## src/rtl/act_slot_scheduler_if.sv

```systemverilog
// act_slot_scheduler_if: request, tFAW-block and issued-command bundle for act_slot_scheduler.
// master: bank-machine / tracker side (drives requests and faw_block).
// slave: the scheduler.
// Ports:
//   i_req_valid/i_req_rnk/i_req_bank/o_req_ready  request handshake.
//   i_faw_block                                    packed per-rank tFAW wait.
//   o_cmd0_* / o_cmd1_*                            sub-slot 0/1 command.
//   o_fifo_count                                   occupancy.
//   o_stall_cnt                                    present only with ACT_STALL_CNT_EN.
// Command encodings normally come from global.svh; the guarded fallbacks keep this bundle standalone.
`ifndef ACT
`define ACT 3'b011
`endif
`ifndef NOP
`define NOP 3'b111
`endif

interface act_slot_scheduler_if #(
  parameter int CMD_TYPE_WIDTH = 3,
  parameter int RNK_SEL_WIDTH  = 1,
  parameter int NUM_RNK        = 2**RNK_SEL_WIDTH,
  parameter int BANK_WIDTH     = 4,
  parameter int TIME_WIDTH     = 6,
  parameter int FIFO_DEPTH     = 4
);
  logic                              i_req_valid;
  logic [RNK_SEL_WIDTH-1:0]          i_req_rnk;
  logic [BANK_WIDTH-1:0]             i_req_bank;
  logic                              o_req_ready;
  logic [NUM_RNK*TIME_WIDTH-1:0]     i_faw_block;
  logic [CMD_TYPE_WIDTH-1:0]         o_cmd0_type;
  logic [RNK_SEL_WIDTH-1:0]          o_cmd0_rnk;
  logic [BANK_WIDTH-1:0]             o_cmd0_bank;
  logic [CMD_TYPE_WIDTH-1:0]         o_cmd1_type;
  logic [RNK_SEL_WIDTH-1:0]          o_cmd1_rnk;
  logic [BANK_WIDTH-1:0]             o_cmd1_bank;
  logic [$clog2(FIFO_DEPTH):0]       o_fifo_count;
`ifdef ACT_STALL_CNT_EN
  logic [15:0]                       o_stall_cnt;
`endif

  modport master (
    output i_req_valid, i_req_rnk, i_req_bank, i_faw_block,
    input  o_req_ready, o_cmd0_type, o_cmd0_rnk, o_cmd0_bank,
    input  o_cmd1_type, o_cmd1_rnk, o_cmd1_bank, o_fifo_count
`ifdef ACT_STALL_CNT_EN
    , input o_stall_cnt
`endif
  );

  modport slave (
    input  i_req_valid, i_req_rnk, i_req_bank, i_faw_block,
    output o_req_ready, o_cmd0_type, o_cmd0_rnk, o_cmd0_bank,
    output o_cmd1_type, o_cmd1_rnk, o_cmd1_bank, o_fifo_count
`ifdef ACT_STALL_CNT_EN
    , output o_stall_cnt
`endif
  );
endinterface

```

## src/rtl/act_slot_scheduler.sv

```systemverilog
// Purpose: in-order ACT request FIFO placing up to two ACTs per i_clk into sub-slots 0 (offset 0) and 1 (offset 2).
// Latency: issue outputs are combinational from FIFO head, tRRD state and i_faw_block; a push is eligible next cycle.
// Backpressure: o_req_ready drops when the FIFO is full (registered count only); a blocked head stalls everything behind it.
// Ports:
//   i_clk, i_rstn        clock; synchronous active-low reset.
//   bus (slave modport)  request handshake, per-rank faw_block, two command sub-slots, fifo count.
// Optional: define ACT_STALL_CNT_EN to add the saturating 16-bit o_stall_cnt on the bus.
`ifndef ACT
`define ACT 3'b011
`endif
`ifndef NOP
`define NOP 3'b111
`endif

module act_slot_scheduler #(
  parameter int CMD_TYPE_WIDTH = 3,
  parameter int RNK_SEL_WIDTH  = 1,
  parameter int NUM_RNK        = 2**RNK_SEL_WIDTH,
  parameter int BANK_WIDTH     = 4,
  parameter int TIME_WIDTH     = 6,
  parameter int T_RRD          = 4,
  parameter int FIFO_DEPTH     = 4
) (
  input  logic                i_clk,
  input  logic                i_rstn,
  act_slot_scheduler_if.slave bus
);

  localparam int PW = $clog2(FIFO_DEPTH);
  localparam int CW = PW + 1;
  localparam int XW = TIME_WIDTH + 1;
  localparam logic [CMD_TYPE_WIDTH-1:0] CMD_ACT = CMD_TYPE_WIDTH'(`ACT);
  localparam logic [CMD_TYPE_WIDTH-1:0] CMD_NOP = CMD_TYPE_WIDTH'(`NOP);

  // Request storage
  logic [RNK_SEL_WIDTH-1:0] r_mem_rnk  [FIFO_DEPTH];
  logic [BANK_WIDTH-1:0]    r_mem_bank [FIFO_DEPTH];
  logic [PW-1:0]            r_rd_ptr;
  logic [PW-1:0]            r_wr_ptr;
  logic [CW-1:0]            r_count;

  // Remaining sub-cycles, measured from sub-slot 0 of the current cycle, until rank r is tRRD-legal
  logic [TIME_WIDTH-1:0]    r_rrd_rem [NUM_RNK];

  logic                     w_ready;
  logic                     w_push;
  logic [1:0]               w_pop;
  logic [PW-1:0]            w_rd_ptr1;
  logic                     w_h_vld;
  logic                     w_s_vld;
  logic [RNK_SEL_WIDTH-1:0] w_h_rnk;
  logic [BANK_WIDTH-1:0]    w_h_bank;
  logic [RNK_SEL_WIDTH-1:0] w_s_rnk;
  logic [BANK_WIDTH-1:0]    w_s_bank;
  logic [TIME_WIDTH-1:0]    w_faw [NUM_RNK];
  logic [NUM_RNK-1:0]       w_ok0;
  logic [NUM_RNK-1:0]       w_ok1;
  logic                     w_iss0;
  logic                     w_iss1;
  logic [RNK_SEL_WIDTH-1:0] w_iss1_rnk;
  logic [BANK_WIDTH-1:0]    w_iss1_bank;
  logic [XW-1:0]            w_rrd_base [NUM_RNK];
  logic [TIME_WIDTH-1:0]    w_rrd_nxt  [NUM_RNK];

  assign w_ready   = (r_count != CW'(FIFO_DEPTH));
  assign w_push    = bus.i_req_valid && w_ready;
  assign w_rd_ptr1 = r_rd_ptr + PW'(1);
  assign w_h_vld   = (r_count != '0);
  assign w_s_vld   = (r_count >= CW'(2));
  assign w_h_rnk   = r_mem_rnk[r_rd_ptr];
  assign w_h_bank  = r_mem_bank[r_rd_ptr];
  assign w_s_rnk   = r_mem_rnk[w_rd_ptr1];
  assign w_s_bank  = r_mem_bank[w_rd_ptr1];

  // Offset-0 needs both constraints already met; offset-2 tolerates up to 2 sub-cycles of wait.
  always_comb begin
    for (int r = 0; r < NUM_RNK; r++) begin
      w_faw[r] = bus.i_faw_block[r*TIME_WIDTH +: TIME_WIDTH];
      w_ok0[r] = (r_rrd_rem[r] == '0) && (w_faw[r] == '0);
      w_ok1[r] = (r_rrd_rem[r] <= TIME_WIDTH'(2)) && (w_faw[r] <= TIME_WIDTH'(2));
    end
  end

  // In-order placement: the second entry may only ride along when the head takes sub-slot 0,
  // and only on a different rank so a rank never sees two ACTs in one cycle.
  always_comb begin
    w_iss0      = 1'b0;
    w_iss1      = 1'b0;
    w_iss1_rnk  = w_h_rnk;
    w_iss1_bank = w_h_bank;
    w_pop       = 2'd0;
    if (i_rstn && w_h_vld) begin
      if (w_ok0[w_h_rnk]) begin
        w_iss0 = 1'b1;
        w_pop  = 2'd1;
        if (w_s_vld && (w_s_rnk != w_h_rnk) && w_ok1[w_s_rnk]) begin
          w_iss1      = 1'b1;
          w_iss1_rnk  = w_s_rnk;
          w_iss1_bank = w_s_bank;
          w_pop       = 2'd2;
        end
      end else if (w_ok1[w_h_rnk]) begin
        w_iss1 = 1'b1;
        w_pop  = 2'd1;
      end
    end
  end

  assign bus.o_req_ready  = w_ready;
  assign bus.o_fifo_count = r_count;
  assign bus.o_cmd0_type  = w_iss0 ? CMD_ACT : CMD_NOP;
  assign bus.o_cmd0_rnk   = w_iss0 ? w_h_rnk : '0;
  assign bus.o_cmd0_bank  = w_iss0 ? w_h_bank : '0;
  assign bus.o_cmd1_type  = w_iss1 ? CMD_ACT : CMD_NOP;
  assign bus.o_cmd1_rnk   = w_iss1 ? w_iss1_rnk : '0;
  assign bus.o_cmd1_bank  = w_iss1 ? w_iss1_bank : '0;

  // An ACT at offset o leaves T_RRD+o-4 for the next cycle; otherwise a cycle burns 4 sub-cycles.
  // Sum is one bit wider so T_RRD+2 cannot wrap before the saturating subtract.
  always_comb begin
    for (int r = 0; r < NUM_RNK; r++) begin
      if (w_iss0 && (w_h_rnk == RNK_SEL_WIDTH'(r))) begin
        w_rrd_base[r] = XW'(T_RRD);
      end else if (w_iss1 && (w_iss1_rnk == RNK_SEL_WIDTH'(r))) begin
        w_rrd_base[r] = XW'(T_RRD + 2);
      end else begin
        w_rrd_base[r] = {1'b0, r_rrd_rem[r]};
      end
      w_rrd_nxt[r] = (w_rrd_base[r] >= XW'(4)) ? TIME_WIDTH'(w_rrd_base[r] - XW'(4)) : '0;
    end
  end

  always_ff @(posedge i_clk) begin
    if (!i_rstn) begin
      r_rd_ptr <= '0;
      r_wr_ptr <= '0;
      r_count  <= '0;
      for (int r = 0; r < NUM_RNK; r++) begin
        r_rrd_rem[r] <= '0;
      end
    end else begin
      if (w_push) begin
        r_wr_ptr <= r_wr_ptr + PW'(1);
      end
      r_rd_ptr <= r_rd_ptr + PW'(w_pop);
      r_count  <= r_count + CW'(w_push) - CW'(w_pop);
      for (int r = 0; r < NUM_RNK; r++) begin
        r_rrd_rem[r] <= w_rrd_nxt[r];
      end
    end
  end

  // Payload storage needs no reset: occupancy alone decides what is valid.
  always_ff @(posedge i_clk) begin
    if (i_rstn && w_push) begin
      r_mem_rnk[r_wr_ptr]  <= bus.i_req_rnk;
      r_mem_bank[r_wr_ptr] <= bus.i_req_bank;
    end
  end

`ifdef ACT_STALL_CNT_EN
  logic [15:0] r_stall_cnt;

  always_ff @(posedge i_clk) begin
    if (!i_rstn) begin
      r_stall_cnt <= '0;
    end else if (w_h_vld && !w_iss0 && !w_iss1 && (r_stall_cnt != 16'hFFFF)) begin
      r_stall_cnt <= r_stall_cnt + 16'd1;
    end
  end

  assign bus.o_stall_cnt = r_stall_cnt;
`endif

endmodule
```

## src/flat_wrapper.sv

```systemverilog
// flat-port wrapper written by rule: the top's interface ports become plain ports
module act_slot_scheduler_flat 
#(
  parameter int CMD_TYPE_WIDTH = 3,
  parameter int RNK_SEL_WIDTH  = 1,
  parameter int NUM_RNK        = 2**RNK_SEL_WIDTH,
  parameter int BANK_WIDTH     = 4,
  parameter int TIME_WIDTH     = 6,
  parameter int T_RRD          = 4,
  parameter int FIFO_DEPTH     = 4
)
  (i_clk, i_rstn, bus_i_req_valid, bus_i_req_rnk, bus_i_req_bank, bus_i_faw_block, bus_o_req_ready, bus_o_cmd0_type, bus_o_cmd0_rnk, bus_o_cmd0_bank, bus_o_cmd1_type, bus_o_cmd1_rnk, bus_o_cmd1_bank, bus_o_fifo_count);
  act_slot_scheduler_if #(.CMD_TYPE_WIDTH(CMD_TYPE_WIDTH), .RNK_SEL_WIDTH(RNK_SEL_WIDTH), .NUM_RNK(NUM_RNK), .BANK_WIDTH(BANK_WIDTH), .TIME_WIDTH(TIME_WIDTH), .FIFO_DEPTH(FIFO_DEPTH)) bus_i ();
  input  logic i_clk;
  input  logic i_rstn;
  input wire logic [$bits(bus_i.i_req_valid)-1:0] bus_i_req_valid;
  input wire logic [$bits(bus_i.i_req_rnk)-1:0] bus_i_req_rnk;
  input wire logic [$bits(bus_i.i_req_bank)-1:0] bus_i_req_bank;
  input wire logic [$bits(bus_i.i_faw_block)-1:0] bus_i_faw_block;
  output wire logic [$bits(bus_i.o_req_ready)-1:0] bus_o_req_ready;
  output wire logic [$bits(bus_i.o_cmd0_type)-1:0] bus_o_cmd0_type;
  output wire logic [$bits(bus_i.o_cmd0_rnk)-1:0] bus_o_cmd0_rnk;
  output wire logic [$bits(bus_i.o_cmd0_bank)-1:0] bus_o_cmd0_bank;
  output wire logic [$bits(bus_i.o_cmd1_type)-1:0] bus_o_cmd1_type;
  output wire logic [$bits(bus_i.o_cmd1_rnk)-1:0] bus_o_cmd1_rnk;
  output wire logic [$bits(bus_i.o_cmd1_bank)-1:0] bus_o_cmd1_bank;
  output wire logic [$bits(bus_i.o_fifo_count)-1:0] bus_o_fifo_count;
  assign bus_i.i_req_valid = bus_i_req_valid;
  assign bus_i.i_req_rnk = bus_i_req_rnk;
  assign bus_i.i_req_bank = bus_i_req_bank;
  assign bus_i.i_faw_block = bus_i_faw_block;
  assign bus_o_req_ready = bus_i.o_req_ready;
  assign bus_o_cmd0_type = bus_i.o_cmd0_type;
  assign bus_o_cmd0_rnk = bus_i.o_cmd0_rnk;
  assign bus_o_cmd0_bank = bus_i.o_cmd0_bank;
  assign bus_o_cmd1_type = bus_i.o_cmd1_type;
  assign bus_o_cmd1_rnk = bus_i.o_cmd1_rnk;
  assign bus_o_cmd1_bank = bus_i.o_cmd1_bank;
  assign bus_o_fifo_count = bus_i.o_fifo_count;
  act_slot_scheduler #(.CMD_TYPE_WIDTH(CMD_TYPE_WIDTH), .RNK_SEL_WIDTH(RNK_SEL_WIDTH), .NUM_RNK(NUM_RNK), .BANK_WIDTH(BANK_WIDTH), .TIME_WIDTH(TIME_WIDTH), .T_RRD(T_RRD), .FIFO_DEPTH(FIFO_DEPTH)) u_core (.i_clk(i_clk), .i_rstn(i_rstn), .bus(bus_i));
endmodule
```

## config.mk

```make
export PLATFORM = ihp-sg13g2
export DESIGN_NAME = act_slot_scheduler_flat
export DESIGN_NICKNAME = d
export VERILOG_FILES = /design/src/rtl/act_slot_scheduler_if.sv /design/src/rtl/act_slot_scheduler.sv /design/src/flat_wrapper.sv
export SDC_FILE = /design/constraint.sdc
export NUM_CORES = 1
export LEC_CHECK = 0
export BUFFER_PORTS_ARGS = -buffer_cell sg13g2_buf_1
export CELL_PAD_IN_SITES_DETAIL_PLACEMENT = 1
export CELL_PAD_IN_SITES_GLOBAL_PLACEMENT = 2
export CORE_MARGIN = 17
export CORE_UTILIZATION = 32
export DETAILED_ROUTE_END_ITERATION = 7
export PLACE_DENSITY_LB_ADDON = 0.1
export SLEW_MARGIN = 10
export SYNTH_ARGS = -nofsm -noshare
export SYNTH_HDL_FRONTEND = slang
export SYNTH_SLANG_ARGS = --single-unit
```

## constraint.sdc

```tcl
create_clock -name i_clk -period 3.7 [get_ports i_clk]
set_clock_uncertainty 0.1 [all_clocks]
set_input_delay 0 -clock i_clk [delete_from_list [all_inputs] [get_ports i_clk]]
set_output_delay 0 -clock i_clk [all_outputs]
set_load 0.05 [all_outputs]
```

After elaboration in Yosys (flattened, before gate mapping) --
Memory sizes are Yosys's and may differ from the RTL's. A register that Yosys moved wholly into a read port is not among the register bits. Cells that the tools add are included.
Word-level totals: memories 3, bits in latches 0, RAM bits 32, bits in read-only memories 0, input port bits 20, logic and storage cells 88, flip-flop bits (word level) 7
Operators by class: multiply operators 0, reductions and logical operators 18, divide/modulo/power cells 0, equal/unequal tests 2, shift operators 0, $add $sub $neg 7, order comparisons 9, bitwise operators 4, muxes and demuxes 42
Memory list:
- u_core.r_mem_bank | depth 4, bits a word 4, read ports 2, clocked after memory_dff 1, write ports 1, line act_slot_scheduler.sv:37 | logic [BANK_WIDTH-1:0] r_mem_bank [FIFO_DEPTH];
- u_core.r_rrd_rem | depth 2, bits a word 6, read ports 2, clocked after memory_dff 0, write ports 2, line act_slot_scheduler.sv:43 | logic [TIME_WIDTH-1:0] r_rrd_rem [NUM_RNK];
- u_core.r_mem_rnk | depth 4, bits a word 1, read ports 2, clocked after memory_dff 1, write ports 1, line act_slot_scheduler.sv:36 | logic [RNK_SEL_WIDTH-1:0] r_mem_rnk [FIFO_DEPTH];
Operators by type and width (number):
- $mux W6 | 8
- $le A6 B2 Y1 const B | 4
- $logic_not A6 Y1 | 4
- $mux W1 | 22
- $mux W4 | 5
- $logic_and A1 B1 Y1 | 13
- $ge A6 B3 Y1 const B | 2
- $sub A6 B3 Y6 const B | 2
- $mux W2 | 5
- $mux W3 | 2
- $add A2 B1 Y2 const B | 2
- $lt A1 B2 Y1 const B | 2
- $add A3 B1 Y3 | 1
- $ge A3 B2 Y1 const B | 1
- $ne A3 B3 Y1 const B | 1
- $reduce_bool A3 Y1 | 1
- $sub A3 B2 Y3 | 1
- $add A2 B2 Y2 | 1
- $not A1 Y1 | 2
- $or A1 B1 Y1 | 2
- $ne A1 B1 Y1 | 1

Logic depth before layout (Yosys ltp) --
Gate-level depths: netlist (run 1). An unclocked memory read counts as a cell.
depth in word-level cells 16, mapped depth 10, mapped depth without buffers 7

Worst setup path after synthesis (run 1) --
OpenSTA, ideal clock, no wires.
kind register to register, from register u_core.r_count[0] (netlist: u_core.bus.o_fifo_count[0]), to memory u_core.r_rrd_rem[1][1] (netlist: u_core.r_rrd_rem[0][7]), path buffers 3, required time 3.477 ns, setup time 0.123 ns, cell stages (with the launch flop) 11, arrival time 1.611 ns, period minus slack after synthesis 1.834 ns, setup slack 1.866 ns, cell sequence dfrbpq_1 -> buf_1 -> or3_1 -> and3_2 -> a22oi_1 -> buf_4 -> a221oi_1 -> buf_4 -> a21o_1 -> a21oi_1 -> nor2_1
RTL lines:
- start, declared | line act_slot_scheduler.sv:40 | logic [CW-1:0] r_count;
- start signal, assigned | line act_slot_scheduler.sv:146 | r_count <= r_count + CW'(w_push) - CW'(w_pop);
- end, declared | line act_slot_scheduler.sv:43

Final worst setup path (run 1) --
from register u_core.r_rd_ptr[0], to output bus_o_cmd1_bank[0]
On the way: word-level cells in the longest chain between the ends 9, elaborated cells on any way between the ends 15, classes of those cells 1 x add/sub; 1 x eq/ne; 9 x mux; 2 x reduce/logical; 2 x memory
RTL lines:
- start, declared | line act_slot_scheduler.sv:38 | logic [PW-1:0] r_rd_ptr;
- start signal, assigned | line act_slot_scheduler.sv:145 | r_rd_ptr <= r_rd_ptr + PW'(w_pop);
- $add A2 B1 Y2 (*) | line act_slot_scheduler.sv:67 | assign w_rd_ptr1 = r_rd_ptr + PW'(1);
- $mem_v2 Z4 W1
- $mux W1 (not written as such) or $ne A1 B1 Y1 (tied branches) | line act_slot_scheduler.sv:96 | if (w_s_vld && (w_s_rnk != w_h_rnk) && w_ok1[w_s_rnk]) begin
- $mux W1 (not written as such) or $logic_and A1 B1 Y1 (tied branches) | line act_slot_scheduler.sv:96
- $logic_and A1 B1 Y1 | line act_slot_scheduler.sv:96
- $mux W4 or $mux W1 (tied branches) | line act_slot_scheduler.sv:96
- $mux W4 or $mux W1 (tied branches) | line act_slot_scheduler.sv:93 | if (w_ok0[w_h_rnk]) begin
- $mux W4 or $mux W1 (tied branches) | line act_slot_scheduler.sv:92 | if (i_rstn && w_h_vld) begin
- $mux W4 (*) | line act_slot_scheduler.sv:116 | assign bus.o_cmd1_bank = w_iss1 ? w_iss1_bank : '0;
- end, declared | line flat_wrapper.sv:26 | output wire logic [$bits(bus_i.o_cmd1_bank)-1:0] bus_o_cmd1_bank;
Mark *: on every way between the ends. The rest lies on a longest branch, timed or not. The select of a mux whose other input is x is not followed.

==> run_results.csv, run 1 <==
group,metric,value,unit
placement,pre_cts_slack,1660,ps
power,p_comb_frac,0.146,
cts,cts_tree,"built",
layout,n_antenna_cell,0,
critical_path,critPathArrivalTime,2090,ps
timing,slew_headroom,0.755,
cts,path_clk_slew,40,ps
global_route,grt_pass1_vias,2134,
min_path,min-delay-path-class,"in2reg",
synthesis,ys_types,33,
timing,worstMarginPinSlew,614,ps
timing,layout_min_cycle_time,2190,ps
detailed_routing,totalWireLength,8570,µm
global_route,grt_max_degree,9,
timing,slew_violations,0,
critical_path,critPathMaxFanout,7,
floorplanning,die_x,150,µm
global_route,grt_usage,0.0564,
cts,cts_buffers,9,
timing,drv_fanout,0,
detailed_routing,drt_iter0_drc,60,
run,maxCapViolations,0,
floorplanning,die_y,150,µm
critical_path,worstSetupEndpointType,"output port",
cts,root_buffer,"buf_4",
timing,max_clock_freq,457,MHz
layout,fin_nets,344,
placement,numPortBuffers,35,
layout,nFillCells,928,
power,power_leakage,0.498,µW
detailed_routing,num_vias,1871,
timing,setup_viol,0,
power,power,1050,µW
layout,multi_input_area,2180,µm²
critical_path,worst-setup-path-type,"reg2out",
timing,setup_tns,0,ps
timing,fin_crit_sh,0.592,
power,p_switching,209,µW
synthesis,ys_seq_elements,39,
cts,h-tree-depth,3,
layout,ff_latch_area,1910,µm²
power,powerDensity,208,nW/µm²
timing,setup_ws,1510,ps
global_route,grt_pass1_wl,13900,µm
cts,clock_sinks,39,
detailed_routing,drc_errors,0,
power,p_clk_frac,0.188,
run_status,status,"finished, final reports clean",
power,seq_power_share,0.666,
power,p_int,837,µW
critical_path,crit_required,3600,ps
synthesis,synth.yosys.warnings,1,
floorplanning,design.core.area,13100,µm²
cts,ctsLongestPathBuffers,2,
cts,clk_latency,240,ps
critical_path,critPathLaunchType,"flip-flop",
floorplanning,dieArea,22600,µm²
global_route,overflow,0,
detailed_routing,drt-wirelength-per-cell,26.5,µm
placement,place.gp.congestion,0.465,
synthesis,syn-cell-area,4320,µm²
layout,drive_above_1_share,0.0464,
cts,postCtsSetupRepairBufs,0,
global_route,antenna_found_initial,0,
floorplanning,tapCellCount,0,
synthesis,synthCells,235,
timing,fin_hold_ws,21.9,ps
timing,hold_viol_final,0,
detailed_routing,drtAntennaViolNets,0,
power,irDropWorstVdd,2.37,mV
synthesis,avgSynthCellArea,18.4,µm²
synthesis,seq_area_frac_synth,0.442,
layout,areaGrowthSynthToFinish,16.2,%
timing,rsz0062_at_grt,"false",
detailed_routing,viasPerCell,5.79,
floorplanning,ioPinCount,40,
power,switching_share,0.200,
floorplanning,num_rows,30,
floorplanning,start_util,0.329,
placement,dp_hpwl,6680,µm
detailed_routing,dr.pass1.iters,4,
## worst max-delay path: stages, from the launching register on
cell	delay [ps]
dfrbpq_1	260
mux4_1	300
buf_1	140
nor3_2	140
a22oi_1	150
a221oi_1	270
buf_1	250
a22oi_1	100
inv_1	50
buf_1	200
## cell usage after synthesis (all sizes together)
cell type	number	area share
nand2	12	0.020
or3	2	0.0059
dfrbpq	39	0.44
a21o	1	0.0029
nor3	8	0.018
nor4	6	0.015
nor2	20	0.036
tiehi	1	0.0017
or4	3	0.010
and2	8	0.017
xnor2	5	0.017
nand3	6	0.013
buf	14	0.034
nor2b	7	0.015
a221oi	3	0.010
a22oi	8	0.020
nand3b	5	0.015
nand2b	2	0.0042
xor2	2	0.0067
mux4	10	0.088
nand4	7	0.018
inv	13	0.016
a21oi	12	0.026
or2	2	0.0042
o21ai	5	0.011
and3	8	0.024
mux2	26	0.11
## power groups by stage
stage	clock network, µW	registers [µW]	logic [µW]
6_report	197	697	152
5_1_grt	226	704	167
4_1_cts	207	698	153
3_5_place_dp	0	706	148
3_3_place_gp	0	704	147
2_1_floorplan	0	694	124
## flip-flops by register name (all words and copies together), names as in the netlist
signal and count:
u_core.r_rrd_rem 12, u_core.r_mem_rnk 4, u_core.bus.o_fifo_count 3, u_core.r_rd_ptr 2, u_core.r_mem_bank 16, u_core.r_wr_ptr 2
## final timing paths
check                               from                    endpoint  slack, ps  cells after the start
setup / recovery      u_core.r_rd_ptr[0]          bus_o_cmd1_bank[0]       1510                      9
hold / removal           bus_i_req_valid  u_core.bus.o_fifo_count[0]         20                      4
setup reg to reg      u_core.r_rd_ptr[0]  u_core.bus.o_fifo_count[1]       1630                      9
hold reg to reg   u_core.r_rrd_rem[0][2]      u_core.r_rrd_rem[0][2]        190                      1
## timing repair
action | 4_1_cts | 5_1_grt
gates resized for setup | 0 | 0
hold buffers | 5 | 0
hold endpoints to repair | 20 | 0
## layout make-up
class,instances,share of cell area
multi-input combinational,168,0.435
sequential,39,0.381
timing repair buffer,50,0.0813
tie,43,0.0622
clock buffer,9,0.0260
inverter,13,0.0141
clock inverter,1,0.00108
## stage by stage
step	utilization	instance area (µm²)	instances
final	0.383	5020	323
after global routing	0.383	5020	323
after CTS	0.383	5020	323
after detailed placement	0.366	4800	308
after global placement	0.366	4800	308
after floorplan	-	4620	277
## cell usage in the layout, fill, tap and decap left out, drive strengths merged, types with 10 or more instances in the layout
cell type	count
a21oi	12
buf	54
dfrbpq	39
inv	14
mux2	26
mux4	10
nand2	12
nor2	20
tiehi	43
## metal layers
layer,share of wire,wire length (µm),track usage
Metal2,0.52,4470,0.133
Metal3,0.47,4050,0.0966
Metal4,0.0054,46,0
Metal5,0,0,0
## logic make-up (layout without fill, tap and decap cells)
group / count (synthesis) / count (layout) / share of synthesized area
compound gates: 29 / 29 / 0.0701
xor+xnor: 7 / 7 / 0.0235
buf+inv: 27 / 73 / 0.0508
flops: 39 / 39 / 0.442
mux: 36 / 36 / 0.197
other cells: 1 / 43 / 0.00168
simple gates: 96 / 96 / 0.214
Note: power is estimated with default switching activity, not from simulation.
==> run 2: changes to the inputs <==
Settings changed: ABC_AREA set to 1.
Clock period 3.7 ns to 2 ns, I/O delays scaled along.
==> run 2 against run 1 <==
  * Flip-flop and latch count is the same
  * Hold slack improved by 4.9 ps
  * Total power up 130%
  * Largest power group unchanged
==> run_results.csv, run 2 <==
group,metric,value,unit
floorplanning,num_rows,30,
synthesis,ys_seq_elements,39,
cts,path_clk_slew,40,ps
run,maxCapViolations,0,
cts,cts_tree,"built",
synthesis,synthTopCellsByArea,"dfrbpq_1, nand2_1, nor2_1",
floorplanning,tapCellCount,0,
critical_path,path_buf_inv,3,
synthesis,seq_area_frac_synth,0.433,
timing,setup_tns,0,ps
timing,worstMarginPinSlew,223,ps
timing,slew_headroom,0.911,
detailed_routing,num_vias,2180,
detailed_routing,viasPerCell,5.11,
critical_path,critPathLaunchType,"flip-flop",
placement,dp_hpwl,7140,µm
timing,max_clock_freq,562,MHz
floorplanning,die_y,151,µm
placement,place.gp.congestion,0.493,
critical_path,cpPeakStageDelay,250,ps
min_path,min-delay-path-class,"in2reg",
layout,ff_latch_area,1920,µm²
floorplanning,dieArea,22900,µm²
synthesis,yosys.area.top_type,"dfrbpq_1",
critical_path,path_cells,"inv_8, nor2_2, a21oi_1, nand2b_1, nand2_1, nand2_1, nor2b_2, nand2_2, buf_1, a21oi_1, a21o_1, buf_1",
global_route,grt_usage,0.0550,
timing,layout_min_cycle_time,1780,ps
layout,reg_top3,"u_core.r_mem_bank: 16 flops, u_core.r_rrd_rem: 12 flops, u_core.r_mem_rnk: 4 flops",
critical_path,cp-startpoint,"u_core.r_rd_ptr[0]",
layout,n_antenna_cell,0,
critical_path,critical_path_depth,12,
cts,h-tree-depth,3,
cts,ctsLongestPathBuffers,2,
synthesis,ys_types,31,
synthesis,yosysMostFrequentCell,"nand2_1",
layout,fin_nets,442,
critical_path,crit_required,1900,ps
floorplanning,design.core.area,13300,µm²
global_route,grt_pass1_vias,2467,
critical_path,r2r_end,"u_core.r_rrd_rem[0][10]",
timing,hold_viol_final,0,
cts,root_buffer,"buf_4",
detailed_routing,drt_iter0_drc,115,
floorplanning,die_x,151,µm
power,power,2420,µW
timing,slew_violations,0,
detailed_routing,totalWireLength,8820,µm
cts,postCtsSetupRepairBufs,0,
floorplanning,ioPinCount,40,
layout,nFillCells,1016,
run_status,status,"finished, final reports clean",
detailed_routing,drc_errors,0,
critical_path,crit_path_end,"bus_o_cmd1_bank[0]",
timing,setup_ws,220,ps
synthesis,avgSynthCellArea,13.6,µm²
critical_path,critPathArrivalTime,1680,ps
critical_path,critPathMaxFanout,7,
synthesis,synth_top_area_share,0.433,
critical_path,reg2reg_depth,15,
synthesis,synth.yosys.warnings,1,
floorplanning,start_util,0.332,
cts,clock_sinks,39,
synthesis,synthFlopType,"dfrbpq_1",
critical_path,worstSetupEndpointType,"output port",
synthesis,syn-cell-area,4410,µm²
critical_path,worst-setup-path-type,"reg2out",
power,irDropWorstVdd,4.76,mV
global_route,grt_pass1_wl,14600,µm
synthesis,synth_common_cells,"nand2_1, dfrbpq_1, nor2_1",
layout,largest_reg_flops,16,
layout,final_common_cell,"nand2_1",
critical_path,worst-r2r-setup-slack,260,ps
cts,clk_latency,220,ps
layout,largest_register,"u_core.r_mem_bank",
critical_path,cpLargestDelayFamily,"simple AND/OR/NAND/NOR gates",
synthesis,synthCells,324,
layout,drive_above_1_share,0.103,
layout,areaGrowthSynthToFinish,18.1,%
detailed_routing,drtAntennaViolNets,0,
cts,cts_buffers,9,
critical_path,reg2reg_from,"u_core.r_rd_ptr[0]",
placement,numPortBuffers,35,
detailed_routing,dr.pass1.iters,4,
layout,multi_input_area,2140,µm²
power,powerDensity,465,nW/µm²
timing,rsz0062_at_grt,"false",
timing,setup_viol,0,
layout,mostFrequentLayoutCells,"nand2_1, buf_1, tiehi",
global_route,grt_max_degree,9,
timing,drv_fanout,0,
placement,pre_cts_slack,188,ps
timing,fin_crit_sh,0.890,
global_route,overflow,0,
critical_path,cp_slowest_cell,"dfrbpq_2",
min_path,whs_path_depth,5,
global_route,antenna_found_initial,0,
power,power_leakage,0.478,µW
detailed_routing,drt-wirelength-per-cell,20.7,µm
-- run 2: per-stage QoR --
stage | cells | utilization | hold WS [ps] | area [µm²]
after floorplan | 366 | - | 24.5 | 4720
final | 427 | 0.392 | 26.7 | 5210
after detailed placement | 404 | 0.369 | 141 | 4900
after global placement | 404 | 0.369 | 141 | 4900
after CTS | 427 | 0.391 | 13.1 | 5190
after global routing | 427 | 0.392 | 15.9 | 5210
-- run 2: metal layers --
layer	share of wire	global-route usage	wire length, µm	vias to the layer above
Metal3	0.47	0.0951	4150	6
Metal1	-	-	-	1241
Metal4	0.0015	0	13	0
Metal5	0	0	0	-
Metal2	0.53	0.128	4650	933
-- run 2: cells by family after synthesis --
kind of cell / Yosys count / synth area share
AOI/OAI and AO/OA: 64 / 0.142
and+or+nand+nor: 174 / 0.327
DFF: 39 / 0.433
buffers and inverters: 42 / 0.0835
xor gates and xnor gates: 4 / 0.0132
other: 1 / 0.00164
-- run 2: report_power, final --
| part | switching [µW] | internal (µW) | total (µW) |
|---|---|---|---|
| Clock | 194 | 200 | 394 |
| Sequential | 111 | 1340 | 1450 |
| Combinational | 339 | 241 | 579 |
-- run 2: layout make-up --
class | count | share of cell area
clock inverter | 1 | 0.00104
multi-input combinational | 242 | 0.410
sequential | 39 | 0.369
clock buffer | 15 | 0.0334
inverter | 29 | 0.0338
timing repair buffer | 58 | 0.0933
tie | 43 | 0.0599
-- run 2: worst min path at each step --
stage,start,endpoint,slack [ps]
5_1_grt,bus_i_req_valid,u_core.bus.o_fifo_count[0],20
2_1_floorplan,i_rstn,u_core.bus.o_fifo_count[0],20
3_3_place_gp,bus_i_req_bank[3],u_core.r_mem_bank[0][3],140
6_report,bus_i_req_valid,u_core.r_wr_ptr[0],30
4_1_cts,bus_i_req_valid,u_core.bus.o_fifo_count[0],10
3_5_place_dp,bus_i_req_bank[1],u_core.r_mem_bank[3][1],140
-- run 2: what timing repair did --
action | in CTS | in global routing
endpoints found under the hold margin | 22 | 0
hold buffers | 7 | 0
setup endpoints to repair | 0 | 14
resized for setup | 0 | 6
-- run 2: worst register-to-register path: cells and delay by family (launching register included) --
kind / cells / stage delay [ps]
flip-flops: 1 / 250
AND/OR/NAND/NOR: 12 / 1080
AO/OA/AOI/OAI: 2 / 160
buffers and inverters: 1 / 40
